[src/rtl/cpu_pkg.sv]
// ============================================================================
//  Module      : cpu_pkg
//  Description : Shared encodings and constants for the CPU core front end:
//                pc_src select codes, default vectors, interrupt cause width
//                and the handler-state type used by pc_ctrl.
//  Revision    : 1.0 - initial release
// ============================================================================
`default_nettype none

package cpu_pkg;

  // pc_src encodings (values 6 and 7 both select the reset vector)
  localparam logic [2:0] PC_SEQ   = 3'd0;
  localparam logic [2:0] PC_BR    = 3'd1;
  localparam logic [2:0] PC_J     = 3'd2;
  localparam logic [2:0] PC_JR    = 3'd3;
  localparam logic [2:0] PC_ILLOP = 3'd4;
  localparam logic [2:0] PC_XADR  = 3'd5;
  localparam logic [2:0] PC_RST   = 3'd6;

  // Default vectors
  localparam logic [31:0] DEF_RESET_VEC = 32'h8000_0000;
  localparam logic [31:0] DEF_ILLOP_VEC = 32'h8000_0004;
  localparam logic [31:0] DEF_XADR_VEC  = 32'h8000_0008;

  // Width of the interrupt cause field (up to 16 channels)
  localparam int CAUSE_W = 4;

  // Handler state: SVC_ACTIVE while an exception/interrupt handler runs
  typedef enum logic {
    SVC_IDLE   = 1'b0,
    SVC_ACTIVE = 1'b1
  } svc_state_e;

  // Index of the lowest set bit; 0 when no bit is set
  function automatic logic [CAUSE_W-1:0] lowest_set(input logic [15:0] v);
    logic [CAUSE_W-1:0] r;
    r = '0;
    for (int i = 15; i >= 0; i--) begin
      if (v[i]) r = CAUSE_W'(i);
    end
    return r;
  endfunction

endpackage

`default_nettype wire

[src/rtl/pc_ctrl_if.sv]
// ============================================================================
//  Module      : pc_ctrl_if
//  Description : Decoder/ROM-side bundle of pc_ctrl.
//                master : control decoder side (drives redirect / irq inputs)
//                slave  : pc_ctrl side (drives pc, epc and interrupt status)
//  Signals     : stall, pc_src[2:0], br_taken, imm16[15:0], target26[25:0],
//                jr_addr[ADDR_W], eret, irq[NUM_IRQ], mask_we,
//                mask_wdata[NUM_IRQ]  -> pc_ctrl
//                pc, pc_plus4, epc [ADDR_W], irq_take, irq_cause[4],
//                irq_pending[NUM_IRQ], in_service  <- pc_ctrl
//  Revision    : 1.0 - initial release
// ============================================================================
`default_nettype none

interface pc_ctrl_if #(
  parameter int ADDR_W  = 32,
  parameter int NUM_IRQ = 4
);

  logic                        stall;
  logic [2:0]                  pc_src;
  logic                        br_taken;
  logic [15:0]                 imm16;
  logic [25:0]                 target26;
  logic [ADDR_W-1:0]           jr_addr;
  logic                        eret;
  logic [NUM_IRQ-1:0]          irq;
  logic                        mask_we;
  logic [NUM_IRQ-1:0]          mask_wdata;

  logic [ADDR_W-1:0]           pc;
  logic [ADDR_W-1:0]           pc_plus4;
  logic [ADDR_W-1:0]           epc;
  logic                        irq_take;
  logic [cpu_pkg::CAUSE_W-1:0] irq_cause;
  logic [NUM_IRQ-1:0]          irq_pending;
  logic                        in_service;

  modport master (
    output stall, pc_src, br_taken, imm16, target26, jr_addr, eret,
           irq, mask_we, mask_wdata,
    input  pc, pc_plus4, epc, irq_take, irq_cause, irq_pending, in_service
  );

  modport slave (
    input  stall, pc_src, br_taken, imm16, target26, jr_addr, eret,
           irq, mask_we, mask_wdata,
    output pc, pc_plus4, epc, irq_take, irq_cause, irq_pending, in_service
  );

endinterface

`default_nettype wire

[src/rtl/irq_arb.sv]
// ============================================================================
//  Module      : irq_arb
//  Description : Interrupt edge detect, pending latch, enable mask and
//                fixed-priority (lowest index wins) encoder.
//  Ports       : clk, reset        - clock, async active-high reset
//                i_irq             - level requests, synchronous to clk
//                i_mask_we/wdata   - enable-mask write
//                i_take            - the current winner is being entered
//                o_any_req         - some pending channel is enabled
//                o_cause           - index of the winning channel
//                o_pending         - pending bits
//  Revision    : 1.0 - initial release
// ============================================================================
`default_nettype none

module irq_arb
  import cpu_pkg::*;
#(
  parameter int NUM_IRQ = 4
) (
  input  wire logic               clk,
  input  wire logic               reset,
  input  wire logic [NUM_IRQ-1:0] i_irq,
  input  wire logic               i_mask_we,
  input  wire logic [NUM_IRQ-1:0] i_mask_wdata,
  input  wire logic               i_take,
  output logic                    o_any_req,
  output logic [CAUSE_W-1:0]      o_cause,
  output logic [NUM_IRQ-1:0]      o_pending
);

  logic [NUM_IRQ-1:0] r_irq_d;
  logic [NUM_IRQ-1:0] r_pend;
  logic [NUM_IRQ-1:0] r_mask;

  logic [NUM_IRQ-1:0] w_rise;
  logic [NUM_IRQ-1:0] w_act;
  logic [NUM_IRQ-1:0] w_clr;
  logic [CAUSE_W-1:0] w_cause;

  assign w_rise  = i_irq & ~r_irq_d;
  assign w_act   = r_pend & r_mask;
  assign w_cause = lowest_set(16'(w_act));
  assign w_clr   = i_take ? (NUM_IRQ'(1) << w_cause) : '0;

  always_ff @(posedge clk or posedge reset) begin
    if (reset) begin
      r_irq_d <= '0;
      r_pend  <= '0;
      r_mask  <= '0;
    end else begin
      r_irq_d <= i_irq;
      // OR-ing the new edges after the clear lets a fresh edge win
      r_pend  <= (r_pend & ~w_clr) | w_rise;
      if (i_mask_we) r_mask <= i_mask_wdata;
    end
  end

  assign o_any_req = |w_act;
  assign o_cause   = w_cause;
  assign o_pending = r_pend;

endmodule

`default_nettype wire

[src/rtl/pc_ctrl.sv]
// ============================================================================
//  Module      : pc_ctrl
//  Description : Program counter and interrupt-entry unit. Holds PC, EPC and
//                the handler state, selects the next PC with priority
//                exception > eret > interrupt > pc_src, and hosts irq_arb.
//                Requires ADDR_W >= 29 (jump keeps pc_plus4[ADDR_W-1:28]).
//  Ports       : clk, reset  - clock, async active-high reset
//                bus         - pc_ctrl_if.slave (decoder inputs, pc/epc and
//                              interrupt status outputs)
//  Build macro : IRQ_VECTORED_EN - when defined, interrupt entry goes to
//                ILLOP_VEC + 16 + 8*cause instead of ILLOP_VEC.
//  Revision    : 1.0 - initial release
// ============================================================================
`default_nettype none

module pc_ctrl
  import cpu_pkg::*;
#(
  parameter int              ADDR_W    = 32,
  parameter int              NUM_IRQ   = 4,
  parameter logic [ADDR_W-1:0] RESET_VEC = ADDR_W'(DEF_RESET_VEC),
  parameter logic [ADDR_W-1:0] ILLOP_VEC = ADDR_W'(DEF_ILLOP_VEC),
  parameter logic [ADDR_W-1:0] XADR_VEC  = ADDR_W'(DEF_XADR_VEC)
) (
  input wire logic clk,
  input wire logic reset,
  pc_ctrl_if.slave bus
);

  localparam int MSB = ADDR_W - 1;

  logic [ADDR_W-1:0]  r_pc;
  logic [ADDR_W-1:0]  r_epc;
  svc_state_e         r_state;
  logic               r_irq_take;
  logic [CAUSE_W-1:0] r_irq_cause;

  logic [ADDR_W-1:0]  w_pc_nxt;
  logic [ADDR_W-1:0]  w_epc_nxt;
  svc_state_e         w_state_nxt;
  logic               w_take;

  logic               w_any_req;
  logic [CAUSE_W-1:0] w_cause;

  logic [MSB-1:0]     w_pc_inc;
  logic [ADDR_W-1:0]  w_pc_p4;
  logic [MSB-1:0]     w_br_off;
  logic [MSB-1:0]     w_br_sum;
  logic [ADDR_W-1:0]  w_br_tgt;
  logic [ADDR_W-1:0]  w_j_tgt;
  logic [ADDR_W-1:0]  w_jr_tgt;
  logic [ADDR_W-1:0]  w_irq_vec;
  logic               w_exc;

  // Sequential and branch arithmetic never carries into the kernel bit
  assign w_pc_inc = r_pc[MSB-1:0] + MSB'(4);
  assign w_pc_p4  = {r_pc[MSB], w_pc_inc};
  assign w_br_off = {{(ADDR_W-19){bus.imm16[15]}}, bus.imm16, 2'b00};
  assign w_br_sum = w_pc_p4[MSB-1:0] + w_br_off;
  assign w_br_tgt = {r_pc[MSB], w_br_sum};
  assign w_j_tgt  = {w_pc_p4[MSB:28], bus.target26, 2'b00};
  // User code may not jump into kernel space through a register
  assign w_jr_tgt = r_pc[MSB] ? bus.jr_addr : {1'b0, bus.jr_addr[MSB-1:0]};

`ifdef IRQ_VECTORED_EN
  assign w_irq_vec = ILLOP_VEC + ADDR_W'(16) + (ADDR_W'(w_cause) << 3);
`else
  assign w_irq_vec = ILLOP_VEC;
`endif

  assign w_exc = (bus.pc_src == PC_ILLOP) || (bus.pc_src == PC_XADR);

  always_comb begin
    w_pc_nxt    = r_pc;
    w_epc_nxt   = r_epc;
    w_state_nxt = r_state;
    w_take      = 1'b0;
    if (!bus.stall) begin
      if (w_exc) begin
        w_pc_nxt    = (bus.pc_src == PC_ILLOP) ? ILLOP_VEC : XADR_VEC;
        w_epc_nxt   = r_pc;
        w_state_nxt = SVC_ACTIVE;
      end else if (bus.eret) begin
        w_pc_nxt    = r_epc;
        w_state_nxt = SVC_IDLE;
      end else if (w_any_req && !r_pc[MSB] && (r_state == SVC_IDLE)) begin
        // EPC holds the interrupted instruction so it is replayed on eret
        w_take      = 1'b1;
        w_pc_nxt    = w_irq_vec;
        w_epc_nxt   = r_pc;
        w_state_nxt = SVC_ACTIVE;
      end else begin
        case (bus.pc_src)
          PC_SEQ:  w_pc_nxt = w_pc_p4;
          PC_BR:   w_pc_nxt = bus.br_taken ? w_br_tgt : w_pc_p4;
          PC_J:    w_pc_nxt = w_j_tgt;
          PC_JR:   w_pc_nxt = w_jr_tgt;
          default: w_pc_nxt = RESET_VEC;
        endcase
      end
    end
  end

  always_ff @(posedge clk or posedge reset) begin
    if (reset) begin
      r_pc        <= RESET_VEC;
      r_epc       <= '0;
      r_state     <= SVC_IDLE;
      r_irq_take  <= 1'b0;
      r_irq_cause <= '0;
    end else begin
      r_pc       <= w_pc_nxt;
      r_epc      <= w_epc_nxt;
      r_state    <= w_state_nxt;
      r_irq_take <= w_take;
      // Cause is held so the handler can read it after the entry pulse
      if (w_take) r_irq_cause <= w_cause;
    end
  end

  irq_arb #(
    .NUM_IRQ (NUM_IRQ)
  ) u_irq_arb (
    .clk          (clk),
    .reset        (reset),
    .i_irq        (bus.irq),
    .i_mask_we    (bus.mask_we),
    .i_mask_wdata (bus.mask_wdata),
    .i_take       (w_take),
    .o_any_req    (w_any_req),
    .o_cause      (w_cause),
    .o_pending    (bus.irq_pending)
  );

  assign bus.pc         = r_pc;
  assign bus.pc_plus4   = w_pc_p4;
  assign bus.epc        = r_epc;
  assign bus.irq_take   = r_irq_take;
  assign bus.irq_cause  = r_irq_cause;
  assign bus.in_service = (r_state == SVC_ACTIVE);

endmodule

`default_nettype wire

[src/flat_wrapper.sv]
// flat-port wrapper written by rule: the top's interface ports become plain ports
module pc_ctrl_flat import cpu_pkg::*;
#(
  parameter int              ADDR_W    = 32,
  parameter int              NUM_IRQ   = 4,
  parameter logic [ADDR_W-1:0] RESET_VEC = ADDR_W'(DEF_RESET_VEC),
  parameter logic [ADDR_W-1:0] ILLOP_VEC = ADDR_W'(DEF_ILLOP_VEC),
  parameter logic [ADDR_W-1:0] XADR_VEC  = ADDR_W'(DEF_XADR_VEC)
)
  (clk, reset, bus_stall, bus_pc_src, bus_br_taken, bus_imm16, bus_target26, bus_jr_addr, bus_eret, bus_irq, bus_mask_we, bus_mask_wdata, bus_pc, bus_pc_plus4, bus_epc, bus_irq_take, bus_irq_cause, bus_irq_pending, bus_in_service);
  pc_ctrl_if #(.ADDR_W(ADDR_W), .NUM_IRQ(NUM_IRQ)) bus_i ();
  input wire logic clk;
  input wire logic reset;
  input wire logic [$bits(bus_i.stall)-1:0] bus_stall;
  input wire logic [$bits(bus_i.pc_src)-1:0] bus_pc_src;
  input wire logic [$bits(bus_i.br_taken)-1:0] bus_br_taken;
  input wire logic [$bits(bus_i.imm16)-1:0] bus_imm16;
  input wire logic [$bits(bus_i.target26)-1:0] bus_target26;
  input wire logic [$bits(bus_i.jr_addr)-1:0] bus_jr_addr;
  input wire logic [$bits(bus_i.eret)-1:0] bus_eret;
  input wire logic [$bits(bus_i.irq)-1:0] bus_irq;
  input wire logic [$bits(bus_i.mask_we)-1:0] bus_mask_we;
  input wire logic [$bits(bus_i.mask_wdata)-1:0] bus_mask_wdata;
  output wire logic [$bits(bus_i.pc)-1:0] bus_pc;
  output wire logic [$bits(bus_i.pc_plus4)-1:0] bus_pc_plus4;
  output wire logic [$bits(bus_i.epc)-1:0] bus_epc;
  output wire logic [$bits(bus_i.irq_take)-1:0] bus_irq_take;
  output wire logic [$bits(bus_i.irq_cause)-1:0] bus_irq_cause;
  output wire logic [$bits(bus_i.irq_pending)-1:0] bus_irq_pending;
  output wire logic [$bits(bus_i.in_service)-1:0] bus_in_service;
  assign bus_i.stall = bus_stall;
  assign bus_i.pc_src = bus_pc_src;
  assign bus_i.br_taken = bus_br_taken;
  assign bus_i.imm16 = bus_imm16;
  assign bus_i.target26 = bus_target26;
  assign bus_i.jr_addr = bus_jr_addr;
  assign bus_i.eret = bus_eret;
  assign bus_i.irq = bus_irq;
  assign bus_i.mask_we = bus_mask_we;
  assign bus_i.mask_wdata = bus_mask_wdata;
  assign bus_pc = bus_i.pc;
  assign bus_pc_plus4 = bus_i.pc_plus4;
  assign bus_epc = bus_i.epc;
  assign bus_irq_take = bus_i.irq_take;
  assign bus_irq_cause = bus_i.irq_cause;
  assign bus_irq_pending = bus_i.irq_pending;
  assign bus_in_service = bus_i.in_service;
  pc_ctrl #(.ADDR_W(ADDR_W), .NUM_IRQ(NUM_IRQ), .RESET_VEC(RESET_VEC), .ILLOP_VEC(ILLOP_VEC), .XADR_VEC(XADR_VEC)) u_core (.clk(clk), .reset(reset), .bus(bus_i));
endmodule
[config.mk]
export PLATFORM = ihp-sg13g2
export DESIGN_NAME = pc_ctrl_flat
export DESIGN_NICKNAME = d
export VERILOG_FILES = /design/src/rtl/cpu_pkg.sv /design/src/rtl/pc_ctrl_if.sv /design/src/rtl/irq_arb.sv /design/src/rtl/pc_ctrl.sv /design/src/flat_wrapper.sv
export SDC_FILE = /design/constraint.sdc
export NUM_CORES = 1
export LEC_CHECK = 0
export BUFFER_PORTS_ARGS = -buffer_cell sg13g2_buf_4
export CAP_MARGIN = 20
export CORE_ASPECT_RATIO = 2
export CORE_MARGIN = 24
export CORE_UTILIZATION = 45
export DETAILED_ROUTE_END_ITERATION = 8
export GPL_TIMING_DRIVEN = 1
export HOLD_SLACK_MARGIN = 0.12
export PLACE_DENSITY_LB_ADDON = 0.3
export SETUP_SLACK_MARGIN = 0.02
export SKIP_LAST_GASP = 1
export SLEW_MARGIN = 20
export SYNTH_ARGS = -nofsm -noshare
export SYNTH_HDL_FRONTEND = slang
export SYNTH_HIERARCHICAL = 1
export SYNTH_SLANG_ARGS = --single-unit
[constraint.sdc]
create_clock -name clk -period 3.75 [get_ports clk]
set_input_delay 0.375 -clock clk [delete_from_list [all_inputs] [get_ports clk]]
set_output_delay 0.375 -clock clk [all_outputs]
set_load 0.01 [all_outputs]
# Word level (Yosys, flattened, before mapping)
# Index checks and enable logic that the tools add are counted.
# W data, S select, Z words.
totals:
  elab_cells: 62
  register_bits: 82
  output_inout_bits: 106
op_classes:
  bitwise: 8
  shifts: 1
  eq_ne: 9
  n_addsub: 2
  mux: 22
  n_reduce_logical: 11
ops:
  columns: ["cell", "n"]
  rows:
  - ["$mux W32", 7]
  - ["$pmux W32 S4", 1]
  - ["$add A31 B3 Y31 const B", 1]
  - ["$add A31 B31 Y31", 1]
  - ["$mux W31", 1]
  - ["$mux W4", 5]
  - ["$and A4 B4 Y4", 3]
  - ["$ne A4 B2 Y1 const B", 3]
  - ["$not A4 Y4", 2]
  - ["$mux W1", 7]
  - ["$eq A3 B2 Y1 const B", 2]
  - ["$eq A3 B3 Y1 const B", 2]
  - ["$or A4 B4 Y4", 1]
  - ["$reduce_and A4 Y1", 1]
  - ["$reduce_or A4 Y1", 1]
  - ["$shl A1 B4 Y4 const A", 1]
  - ["$eq A3 B1 Y1 const B", 1]
  - ["$logic_not A3 Y1", 1]
  - ["$reduce_and A3 Y1", 1]
  - ["$reduce_bool A3 Y1", 1]
  - ["$logic_and A1 B1 Y1", 2]
  - ["$mux W2", 1]
  - ["$ne A2 B1 Y1 const B", 1]
  - ["$not A1 Y1", 2]
  - ["other kinds (4)", 4]

# Longest topological paths before layout
# Gate-level depths: netlist (run 1).
logic_depth:
  ltp_word: 12
  mapped_depth: 16

# Modules after synthesis
# The synthesis (run 1) kept the hierarchy.
modules_own_cells:
  columns: ["module", "seq_area_each_um2", "cells_per_inst", "n_inst", "area_each_um2"]
  rows:
  - ["pc_ctrl", 3429.2, 994, 1, 12619.3]
  - ["irq_arb", 587.9, 45, 1, 914.3]

# Worst setup path after synthesis (run 1)
# OpenSTA, ideal clock, no wires.
synth_timing:
  path_type: "register to register"
  start: "register u_core.r_pc[2] (netlist: u_core/bus.pc[2])"
  end: "register u_core.r_pc[30] (netlist: u_core/bus.pc[30])"
  path_slack_ps: 1461
  path_stages_with_launch: 16
  path_buffers: 4
  arrival_time_ps: 2170
  setup_time_ps: 119
  cell_sequence: "dfrbpq_1 > buf_8 > nand4_1 > buf_4 > nor4_2 > nand4_1 > buf_4 > nor4_2 > and4_1 > buf_2 > a21oi_1 > or4_1 > nor4_1 > a221oi_1 > mux2_1 > nand2_1"
synth_between:
  elab_chain_len: 7
synth_lines:
  columns: ["item", "line_no", "source"]
  rows:
  - ["start: declaration", "pc_ctrl.sv:32", "logic [ADDR_W-1:0] r_pc;"]
  - ["start signal: assignment", "pc_ctrl.sv:113", "r_pc <= w_pc_nxt;"]
  - ["$add A31 B3 Y31 (*)", "pc_ctrl.sv:57", "assign w_pc_inc = r_pc[MSB-1:0] + MSB'(4);"]
  - ["$add A31 B31 Y31", "pc_ctrl.sv:60", "assign w_br_sum = w_pc_p4[MSB-1:0] + w_br_off;"]
  - ["$mux W31", "pc_ctrl.sv:96", "PC_BR: w_pc_nxt = bus.br_taken ? w_br_tgt : w_pc_p4;"]
  - ["$pmux W32 S4 (*)", "pc_ctrl.sv:94", "case (bus.pc_src)"]
  - ["$mux W32 (*)", "pc_ctrl.sv:87", "end else if (w_any_req && !r_pc[MSB] && (r_state == SVC_IDLE)) begin"]
  - ["$mux W32 (*)", "pc_ctrl.sv:84", "end else if (bus.eret) begin"]
  - ["$mux W32 (*)", "pc_ctrl.sv:80", "if (w_exc) begin"]
# Mark *: on every way between the ends. The rest lies on a longest branch, timed or not.
# A chain may end at the register's enable or synchronous reset.

# Final worst setup path (run 1)
layout_timing:
  start: "register u_core.r_pc[2] (netlist: u_core/bus.pc[2])"
  end: "output port bus_pc_plus4[30]"
layout_between:
  elab_chain_len: 1
layout_lines:
  columns: ["item", "line_no", "source"]
  rows:
  - ["$add A31 B3 Y31", "pc_ctrl.sv:57", null]
  - ["end: declaration", "flat_wrapper.sv:25", "output wire logic [$bits(bus_i.pc_plus4)-1:0] bus_pc_plus4;"]
# No other way between the ends.

==> results of run 1 <==
## registers in the layout, indices dropped and copies added, names as in the netlist
| name | count |
|---|---|
| u_core/bus.epc | 32 |
| u_core/bus.pc | 32 |
| u_core/bus.irq_cause | 4 |
| u_core/u_irq_arb/o_pending | 4 |
| u_core/u_irq_arb/r_irq_d | 4 |
| u_core/u_irq_arb/r_mask | 4 |
| u_core/bus.in_service | 1 |
| u_core/bus.irq_take | 1 |
## Yosys cell counts, drive strengths merged
master    n  area share [%]
or3       5            0.47
a21o     21             2.0
or2      18             1.2
a221oi   33             3.5
nand2   117             6.3
mux2     56             7.5
buf     106             6.5
nand3b    6            0.56
a22oi    47             3.8
nand3    34             2.3
o21ai   109             7.3
inv      54             2.2
dfrbpq   82              30
and4      8            0.86
nor2     73             3.9
a21oi    79             5.3
and3     11             1.0
tielo     1           0.054
nor3     37             2.5
xor2     11             1.2
xnor2    42             4.5
mux4      1            0.28
nor2b    12            0.83
or4       6            0.64
and2     22             1.5
nand2b   13            0.87
nor4     16             1.7
nand4    19             1.5
## power by group through the flow
stage | sequential, mW | combinational (mW) | clock, mW
2_1_floorplan | 1.49 | 0.541 | 0
3_3_place_gp | 1.51 | 1.00 | 0
3_5_place_dp | 1.51 | 1.01 | 0
6_report | 1.50 | 1.02 | 0.977
4_1_cts | 1.50 | 1.02 | 0.988
5_1_grt | 1.52 | 1.11 | 1.03
## kinds of logic (layout without fill, tap and decap cells)
group / count (synthesis) / in the layout / synth area share, %
XOR/XNOR: 53 / 53 / 5.684
AND/OR/NAND/NOR: 397 / 397 / 26.20
flip-flops: 82 / 82 / 29.68
multiplexers: 57 / 57 / 7.803
buffers and inverters: 160 / 382 / 8.701
other: 1 / 2 / 0.05363
AO/OA/AOI/OAI: 289 / 289 / 21.88
## worst max-delay path by stage
stage | end | slack, ns | cells past startpoint
finish | bus_pc_plus4[30] | 0.49 | 9
global route | bus_pc_plus4[30] | 0.32 | 9
floorplan | u_core/bus.pc[30] | 1.46 | 15
global placement | u_core/bus.pc[28] | 0.94 | 13
CTS | bus_pc_plus4[30] | 0.53 | 9
detailed placement | u_core/bus.pc[28] | 0.83 | 14
## per-layer routing
metal	share of wire (%)	up-vias
Metal3	38	620
Metal4	12	12
Metal1	-	4156
Metal2	49	4167
Metal5	0.11	-
## layout make-up
cell class,instances,area (um2),area share (%)
tie cells,2,14.52,0.08493
flip-flops and latches,82,4017,23.51
inverters,54,293.9,1.720
clock buffers,17,749.3,4.385
repair buffers,297,3605,21.10
clock inverters,14,76.20,0.4459
multi-input cells,796,8334,48.76
## critical path, cell delays in order (launching register included)
cell and delay (ns):
sg13g2_dfrbpq_1 0.21, sg13g2_buf_1 0.13, sg13g2_nand4_1 0.26, sg13g2_nor4_2 0.29
sg13g2_nand4_1 0.40, sg13g2_nor4_2 0.39, sg13g2_and4_1 0.32, sg13g2_nand3_1 0.19
sg13g2_xnor2_1 0.22, sg13g2_buf_4 0.16
## what timing repair did
item                      in CTS  in global routing
hold endpoints to repair       0                  3
hold buffers                   0                  3
gates resized for setup        0                  0
## cells in the final DEF, fill, tap and decap left out, types with 13 or more instances in the layout
master	count
sg13g2_xnor2_1	42
sg13g2_o21ai_1	109
sg13g2_nand4_1	19
sg13g2_buf_4	196
sg13g2_or2_1	18
sg13g2_buf_1	98
sg13g2_nor3_1	36
sg13g2_nand3_1	34
sg13g2_a21o_1	21
sg13g2_a21oi_1	79
sg13g2_a221oi_1	33
sg13g2_buf_16	16
sg13g2_nor2_1	73
sg13g2_nand2_1	116
sg13g2_a22oi_1	47
sg13g2_inv_1	68
sg13g2_dfrbpq_1	82
sg13g2_nand2b_1	13
sg13g2_and2_1	22
sg13g2_mux2_1	55
==> results.cfg, run 1 <==
[logic_synthesis]
yosys_register_bits = 82
synth_cell_type_count = 36
cell_count_after_synthesis = 1039
yosysWarningCount = 5
synth_area_per_cell_um2 = 13.03
syn_area_um2 = 13540
fraction_of_the_yosys_area_taken_by_sequential_cells_pct = 29.68

[power_and_ir_drop]
cellPowerDensity_nw_per_um2 = 204.5
vdd.ir_drop.worst_mv = 3.675
power.static_leakage_nw = 889.1
power_report.internal_total_mw = 2.512
power.switching_uw = 981.6
switching_share_pct = 28.09
clkPwrFrac_pct = 28.0
share_seq_of_total_power_pct = 42.9
finalPower_mw = 3.494
combPwrFrac_pct = 29.2

[cts]
clk_path_buf_depth = 2
post-cts-setup-buffer-count = 0
path_clk_slew_ns = 0.03
tritoncts = built
clock_sink_count = 82
clk_latency_ns = 0.30
root_buffer = sg13g2_buf_8
tritoncts_buffer_count = 17
htreeDepth = 4

[global_route]
gr-usage-metal3_pct = 15.26
grt_pass1_wl_um = 63810
antenna_found_initial = 0
grt_use_metal4_pct = 2.325
grt_pass1_vias = 8140
grt_max_degree = 17
grt.metal2_usage_pct = 31.36
grt_util_all_layers_pct = 11.75
grt_overflow = 0
busiest_layer = Metal2

[sta]
rsz_0062_raised_after_global_routing = false
layout_setup_ws_ns = 0.4929
final_min_period_over_clock_period_pct = 86.86
final-max-slew-violation-count = 0
relSlewSlack_pct = 70.60
timing.final.crit_period_ns = 3.257
fin_setup_tns_ns = 0
fin_hold_ws_ns = 0.1678
tightest_slew_ns = 0.7373
timing_hold_violations_final = 0
fanout_violations = 1
setup_violations = 0
fmaxAchievable_mhz = 307.0
fin_skew_ns = 0.009314

[route]
route.detailed.drc = 0
wirelength_metal2_um = 21820
routedWlPerCell_um = 34.93
detailroute.wirelength.metal3_um = 16850
via_per_inst = 7.096
total_number_of_vias = 8955
drt-pass1-iter-count = 5
drt-total-wl_um = 44080
dr.first_iter.drc_count = 958
route.metal4.wl_um = 5364
detail-route-antenna-nets = 0

[critical_path]
critical_path.reg2reg.startpoint = u_core/bus.pc[2]
worst_r2r_path_depth = 14
worst_r2r_endpoint = u_core/bus.pc[28]
critPathRequiredTime_ns = 3.38
path_class = reg -> out
crit_path_launch_type = flop
worst_reg2reg_setup_slack_ns = 0.72
end_kind = output port
arrival_ns = 2.88
maximum_net_fanout_on_the_critical_path = 8
cp-startpoint = u_core/bus.pc[2]

[floorplanning]
top_level_ports = 197
die_width_um = 170.6
die_area_um2 = 50040
core-area_um2 = 29610
die_h_um = 293.3
fp-row-count = 64
initial_core_util_pct = 45.71
tap-cell-count = 0

[run_status]
status = complete, but fails checks
violated_checks = fanout limit

[layout]
antenna-diode-count = 0
fin_nets = 1341
layout-drive-gt1-share_pct = 17.59
post-route-util_pct = 57.71
filler_cell_count = 1689
design_area_um2 = 17090
post_layout_nonfiller_instances = 1262
areaGrowthSynthToFinish_pct = 26.26

[worst_hold_path]
hold_path.startpoint = bus_irq[3]
hp-class = in -> reg
min_path_cells = 1
hold_end = u_core/u_irq_arb/r_irq_d[3]

[flow_run]
cap_viol_max_count = 0

[placed_design]
dpl.hpwl_um = 36280
port_buffers = 196
post_dp_cell_area_um2 = 16220
dpl_worst_slack_ns = 0.8256
placed_cells_incl_taps = 1228
gpl.final_weighted_congestion = 0.5760
Note: power is estimated with default switching activity, not from simulation.
==> run 2, diff against run 1 <==
--- a/config.mk
+++ b/config.mk
@@ -5,17 +5,15 @@
 export SDC_FILE = /design/constraint.sdc
 export NUM_CORES = 1
 export LEC_CHECK = 0
-export BUFFER_PORTS_ARGS = -buffer_cell sg13g2_buf_4
+export BUFFER_PORTS_ARGS = -buffer_cell sg13g2_buf_2
 export CAP_MARGIN = 20
 export CORE_ASPECT_RATIO = 2
-export CORE_MARGIN = 24
 export CORE_UTILIZATION = 45
 export DETAILED_ROUTE_END_ITERATION = 8
 export GPL_TIMING_DRIVEN = 1
 export HOLD_SLACK_MARGIN = 0.12
 export PLACE_DENSITY_LB_ADDON = 0.3
 export SETUP_SLACK_MARGIN = 0.02
-export SKIP_LAST_GASP = 1
 export SLEW_MARGIN = 20
 export SYNTH_ARGS = -nofsm -noshare
 export SYNTH_HDL_FRONTEND = slang
==> run 2 against run 1 <==
The flow still finishes with violations (fanout limit). Cell count shrank 0.32%. Hold slack worse by 0.0019 ns. Flip-flop and latch count is the same. Via count fell by 1.6%. Design area shrank 6.6%. Wire length decreased by 5.7%. Combinational power shrank 12%. Die area shrank 12%. Highest routed layer unchanged.
==> results.cfg, run 2 (synthesized netlist as in run 1, its figures left out) <==
[route]
route.detailed.drc = 0
dr.first_iter.drc_count = 920
detail-route-antenna-nets = 0
via_per_inst = 7.005
routedWlPerCell_um = 33.04
drt-total-wl_um = 41570
drt-pass1-iter-count = 5
total_number_of_vias = 8812

[placed_design]
dpl.hpwl_um = 34470
port_buffers = 196
post_dp_cell_area_um2 = 15140
placed_cells_incl_taps = 1227
gpl.final_weighted_congestion = 0.5648
dpl_worst_slack_ns = 0.8726

[critical_path]
maximum_net_fanout_on_the_critical_path = 8
critical_path_top_delay_cell = sg13g2_nor4_2
cp_max_stage_delay_ns = 0.43
largest_delay_share_family_worst_path = simple AND/OR/NAND/NOR gates
path_class = reg -> out
crit_path_launch_type = flop
end_kind = output port
arrival_ns = 2.88
timing.critical_path.cells = nand4_1, nor4_2, nand4_1, nor4_2, and4_1, nand3_1, xnor2_1, buf_2
critPathRequiredTime_ns = 3.38
timing.critical_path.buf_inv = 1

[worst_hold_path]
hp-class = in -> reg

[cts]
cts_resized = 0
post-cts-setup-buffer-count = 0
tritoncts = built
clock_sink_count = 82
tritoncts_buffer_count = 17
ctsHoldBuffers = 0
clk_latency_ns = 0.30
root_buffer = sg13g2_buf_8
htreeDepth = 4
path_clk_slew_ns = 0.03
clk_path_buf_depth = 2

[layout]
post_layout_nonfiller_instances = 1258
layout-drive-gt1-share_pct = 17.65
post-route-util_pct = 54.13
areaGrowthSynthToFinish_pct = 17.96
commonest_non_fill_non_tap_cell_in_the_layout = sg13g2_buf_2
layout.cells.most_common_list = sg13g2_buf_2, sg13g2_nand2_1, sg13g2_o21ai_1
fin_nets = 1337
antenna-diode-count = 0
design_area_um2 = 15970

[global_route]
grt_util_all_layers_pct = 12.38
antenna_found_initial = 0
grt_pass1_wl_um = 60460
grt_max_degree = 17
grt_overflow = 0
grt_pass1_vias = 8068

[power_and_ir_drop]
vdd.ir_drop.worst_mv = 4.297
finalPower_mw = 3.368
power.static_leakage_nw = 916.4
cellPowerDensity_nw_per_um2 = 211.0

[sta]
setup_violations = 0
timing.final.crit_period_ns = 3.254
fin_setup_tns_ns = 0
final_min_period_over_clock_period_pct = 86.76
timing_hold_violations_final = 0
fin_hold_ws_ns = 0.1659
layout_setup_ws_ns = 0.4963
tightest_slew_ns = 0.6471
fmaxAchievable_mhz = 307.3
fanout_violations = 1
final-max-slew-violation-count = 0
relSlewSlack_pct = 74.19
rsz_0062_raised_after_global_routing = false
fin_skew_ns = 0.008942

[floorplanning]
tap-cell-count = 0
die_area_um2 = 44180
core-area_um2 = 29490
die_width_um = 157.6
top_level_ports = 197
die_h_um = 280.3
initial_core_util_pct = 45.89
fp-row-count = 64

[run_status]
violated_checks = fanout limit
status = complete, but fails checks

[flow_run]
cap_viol_max_count = 0
==> run 2: cell type report <==
class	count	area, um2
inverter	54	293.9
fill	1787	13530
multi-input combinational	796	8334
tie	2	14.52
sequential	82	4017
clock inverter	14	76.20
timing repair buffer	293	2482
clock buffer	17	749.3
==> run 2: routing by layer <==
metal,wire [um],GRT usage [%]
Metal3,16680,16.97
Metal5,58,0
Metal4,4884,1.773
Metal2,19940,32.45
==> run 2: power by group <==
group          total [mW]  internal, mW  switching (mW)
sequential           1.49          1.38           0.110
clock               0.978         0.650           0.328
combinational       0.898         0.371           0.527
total                3.37          2.40           0.964
==> run 2: worst reg2reg max path, stage delays in order (launching register included) <==
cell and delay (ns):
sg13g2_dfrbpq_1 0.27, sg13g2_nand4_1 0.35, sg13g2_nor4_2 0.29, sg13g2_nand4_1 0.41, sg13g2_nor4_2 0.43, sg13g2_nand3_1 0.17, sg13g2_xnor2_1 0.25, sg13g2_nand4_1 0.20
sg13g2_nor3_1 0.14, sg13g2_a221oi_1 0.13, sg13g2_mux2_1 0.16, sg13g2_nand2_1 0.05
==> run 2: final timing paths <==
kind / start / to / slack, ns / cells after the start
min in group asynchronous: reset / u_core/bus.epc[2] / 0.35 / 2
max in group asynchronous: reset / u_core/bus.epc[25] / 2.61 / 5
worst max-delay path: u_core/bus.pc[3] / bus_pc_plus4[30] / 0.50 / 8
worst min register to register: u_core/u_irq_arb/r_irq_d[0] / u_core/u_irq_arb/o_pending[0] / 0.27 / 1
worst min-delay path: bus_irq[2] / u_core/u_irq_arb/r_irq_d[2] / 0.17 / 1
worst max register to register: u_core/bus.pc[3] / u_core/bus.pc[30] / 0.77 / 11
==> run 3, diff against run 2 <==
--- a/config.mk
+++ b/config.mk
@@ -12,6 +12,7 @@
 export DETAILED_ROUTE_END_ITERATION = 8
 export GPL_TIMING_DRIVEN = 1
 export HOLD_SLACK_MARGIN = 0.12
+export MAX_ROUTING_LAYER = Metal4
 export PLACE_DENSITY_LB_ADDON = 0.3
 export SETUP_SLACK_MARGIN = 0.02
 export SLEW_MARGIN = 20
==> constraint.sdc (replaced) <==
create_clock -name clk -period 2.6 [get_ports clk]
set_input_delay 0.26 -clock clk [delete_from_list [all_inputs] [get_ports clk]]
set_output_delay 0.26 -clock clk [all_outputs]
set_load 0.01 [all_outputs]
==> run 3 against run 2 <==
The flow still finishes with violations (fanout limit). Power increased by 47%. Critical endpoint is now u_core/bus.pc[30]. Worst setup slack worse by 0.37 ns. Clock-buffer cell count unchanged.
==> results.cfg, run 3 (synthesized netlist as in run 1, its figures left out) <==
[route]
via_per_inst = 6.893
drt-total-wl_um = 42890
drt-pass1-iter-count = 5
detailroute.wirelength.metal3_um = 17010
detail-route-antenna-nets = 0
topRoutingLayerUsed = Metal4
dr.first_iter.drc_count = 879
route.metal4.wl_um = 5221
route.detailed.drc = 0
wirelength_metal2_um = 20660
total_number_of_vias = 9271
routedWlPerCell_um = 31.89

[critical_path]
cp-startpoint = u_core/bus.pc[9]
cp_max_stage_delay_ns = 0.22
critical_path_top_delay_cell = sg13g2_dfrbpq_1
path_class = reg -> reg
maximum_net_fanout_on_the_critical_path = 8
worst_r2r_path_depth = 16
timing.critical_path.cells = buf_1, buf_2, and2_1, nand3_1, nand3b_1, nand4_1, a221oi_1, buf_2, a221oi_1, buf_2, buf_1, a21o_1, buf_1, a221oi_1, mux2_1, nand2_1
timing.critical_path.buf_inv = 6
cp.depth = 16
arrival_ns = 2.65
crit_path_launch_type = flop
end_kind = flop
worst_r2r_endpoint = u_core/bus.pc[30]
critPathRequiredTime_ns = 2.78
worst_reg2reg_setup_slack_ns = 0.13
critical_path.reg2reg.startpoint = u_core/bus.pc[9]
critPathCapture = u_core/bus.pc[30]
largest_delay_share_family_worst_path = buffers and inverters

[sta]
final_min_period_over_clock_period_pct = 95.03
timing_hold_violations_final = 0
rsz_0062_raised_after_global_routing = false
setup_violations = 0
timing.final.crit_period_ns = 2.471
fanout_violations = 1
tightest_slew_ns = 0.6390
final-max-slew-violation-count = 0
fin_skew_ns = 0.008934
fin_hold_ws_ns = 0.1527
relSlewSlack_pct = 74.52
fmaxAchievable_mhz = 404.7
fin_setup_tns_ns = 0

[layout]
commonest_non_fill_non_tap_cell_in_the_layout = sg13g2_buf_2
layout.cells.most_common_list = sg13g2_buf_2, sg13g2_buf_1, sg13g2_nand2_1
layout-drive-gt1-share_pct = 19.11
post_layout_nonfiller_instances = 1345
antenna-diode-count = 0
fin_nets = 1424
areaGrowthSynthToFinish_pct = 23.90

[cts]
htreeDepth = 4
path_clk_slew_ns = 0.03
root_buffer = sg13g2_buf_8
tritoncts = built
clock_sink_count = 82
clk_latency_ns = 0.30
tritoncts_buffer_count = 17
clk_path_buf_depth = 2

[global_route]
grt_pass1_wl_um = 62010
grt_max_degree = 17
grt_pass1_vias = 8414
grt_util_all_layers_pct = 17.48
grt_overflow = 0
antenna_found_initial = 0

[power_and_ir_drop]
share_seq_of_total_power_pct = 43.8
vdd.ir_drop.worst_mv = 5.218
switching_share_pct = 28.84
clkPwrFrac_pct = 28.6
cellPowerDensity_nw_per_um2 = 294.7
finalPower_mw = 4.942
power.static_leakage_nw = 879.0
power_report.internal_total_mw = 3.516
power.switching_mw = 1.426
combPwrFrac_pct = 27.7

[placed_design]
placed_cells_incl_taps = 1277
port_buffers = 196
gpl.final_weighted_congestion = 0.7143
dpl.hpwl_um = 34730

[flow_run]
cap_viol_max_count = 0

[floorplanning]
top_level_ports = 197
die_area_um2 = 44180
tap-cell-count = 0
die_width_um = 157.6
initial_core_util_pct = 45.89
die_h_um = 280.3
fp-row-count = 64
core-area_um2 = 29490

[worst_hold_path]
hp-class = in -> reg
hold_path.startpoint = bus_mask_wdata[2]

[run_status]
violated_checks = fanout limit
status = complete, but fails checks
-- run 3: changes by cell type in the layout (fill, tap and decap cells not counted), moves of 2 or more --
cell | before | now
sg13g2_and4_1 | 8 | 6
sg13g2_and4_2 | 0 | 2
sg13g2_buf_1 | 97 | 161
sg13g2_buf_2 | 196 | 211
sg13g2_buf_4 | 0 | 2
sg13g2_dfrbpq_1 | 82 | 75
sg13g2_dfrbpq_2 | 0 | 7
sg13g2_dlygate4sd3_1 | 0 | 5
sg13g2_nor4_1 | 11 | 8
sg13g2_nor4_2 | 5 | 8
-- run 3: per-stage QoR --
step	utilization, %	instance area, um2	setup slack (ns)
after detailed placement	52.61	15520	0.05462
after floorplan	-	13540	0.3111
after global routing	56.86	16770	0.005911
after global placement	52.61	15520	0.08339
final	56.86	16770	0.1291
after CTS	55.73	16440	0.02438
-- run 3: power by group through the flow --
stage / registers [mW] / logic, mW / clock network (mW)
6_report: 2.16 / 1.37 / 1.41
5_1_grt: 2.19 / 1.49 / 1.48
4_1_cts: 2.16 / 1.33 / 1.43
3_5_place_dp: 2.17 / 1.32 / 0
3_3_place_gp: 2.17 / 1.31 / 0
2_1_floorplan: 2.14 / 0.781 / 0
-- run 3: layer usage --
layer	GRT usage, %	up-vias
Metal1	-	4333
Metal2	33.18	4227
Metal3	17.47	711
Metal4	1.793	0
Metal5	-	-
-- run 3: worst min path at each step --
| stage | slack, ns | to | cells after the start |
|---|---|---|---|
| 2_1_floorplan | 0.24 | u_core/u_irq_arb/o_pending[0] | 1 |
| 3_3_place_gp | 0.26 | u_core/u_irq_arb/o_pending[0] | 1 |
| 3_5_place_dp | 0.27 | u_core/u_irq_arb/o_pending[0] | 1 |
| 4_1_cts | 0.12 | u_core/u_irq_arb/r_mask[0] | 2 |
| 5_1_grt | 0.12 | u_core/u_irq_arb/r_mask[2] | 2 |
| 6_report | 0.15 | u_core/u_irq_arb/r_mask[2] | 2 |
-- run 3: area by class of cell --
cell class | instances | area, um2
clock buffers | 17 | 749.3
clock inverters | 14 | 76.20
fillers | 1743 | 12720
inverters | 54 | 293.9
multi-input cells | 796 | 8390
flip-flops and latches | 82 | 4030
tie cells | 2 | 14.52
repair buffers | 380 | 3217
-- run 3: timing repair --
action                                  in CTS  in global routing
cloned                                       0                  0
hold endpoints to repair                     5                  1
hold buffers                                 4                  1
pin swaps                                    4                 24
endpoints found under the setup margin       4                 23
resized for setup                            1                 26
setup buffers                                4                 28
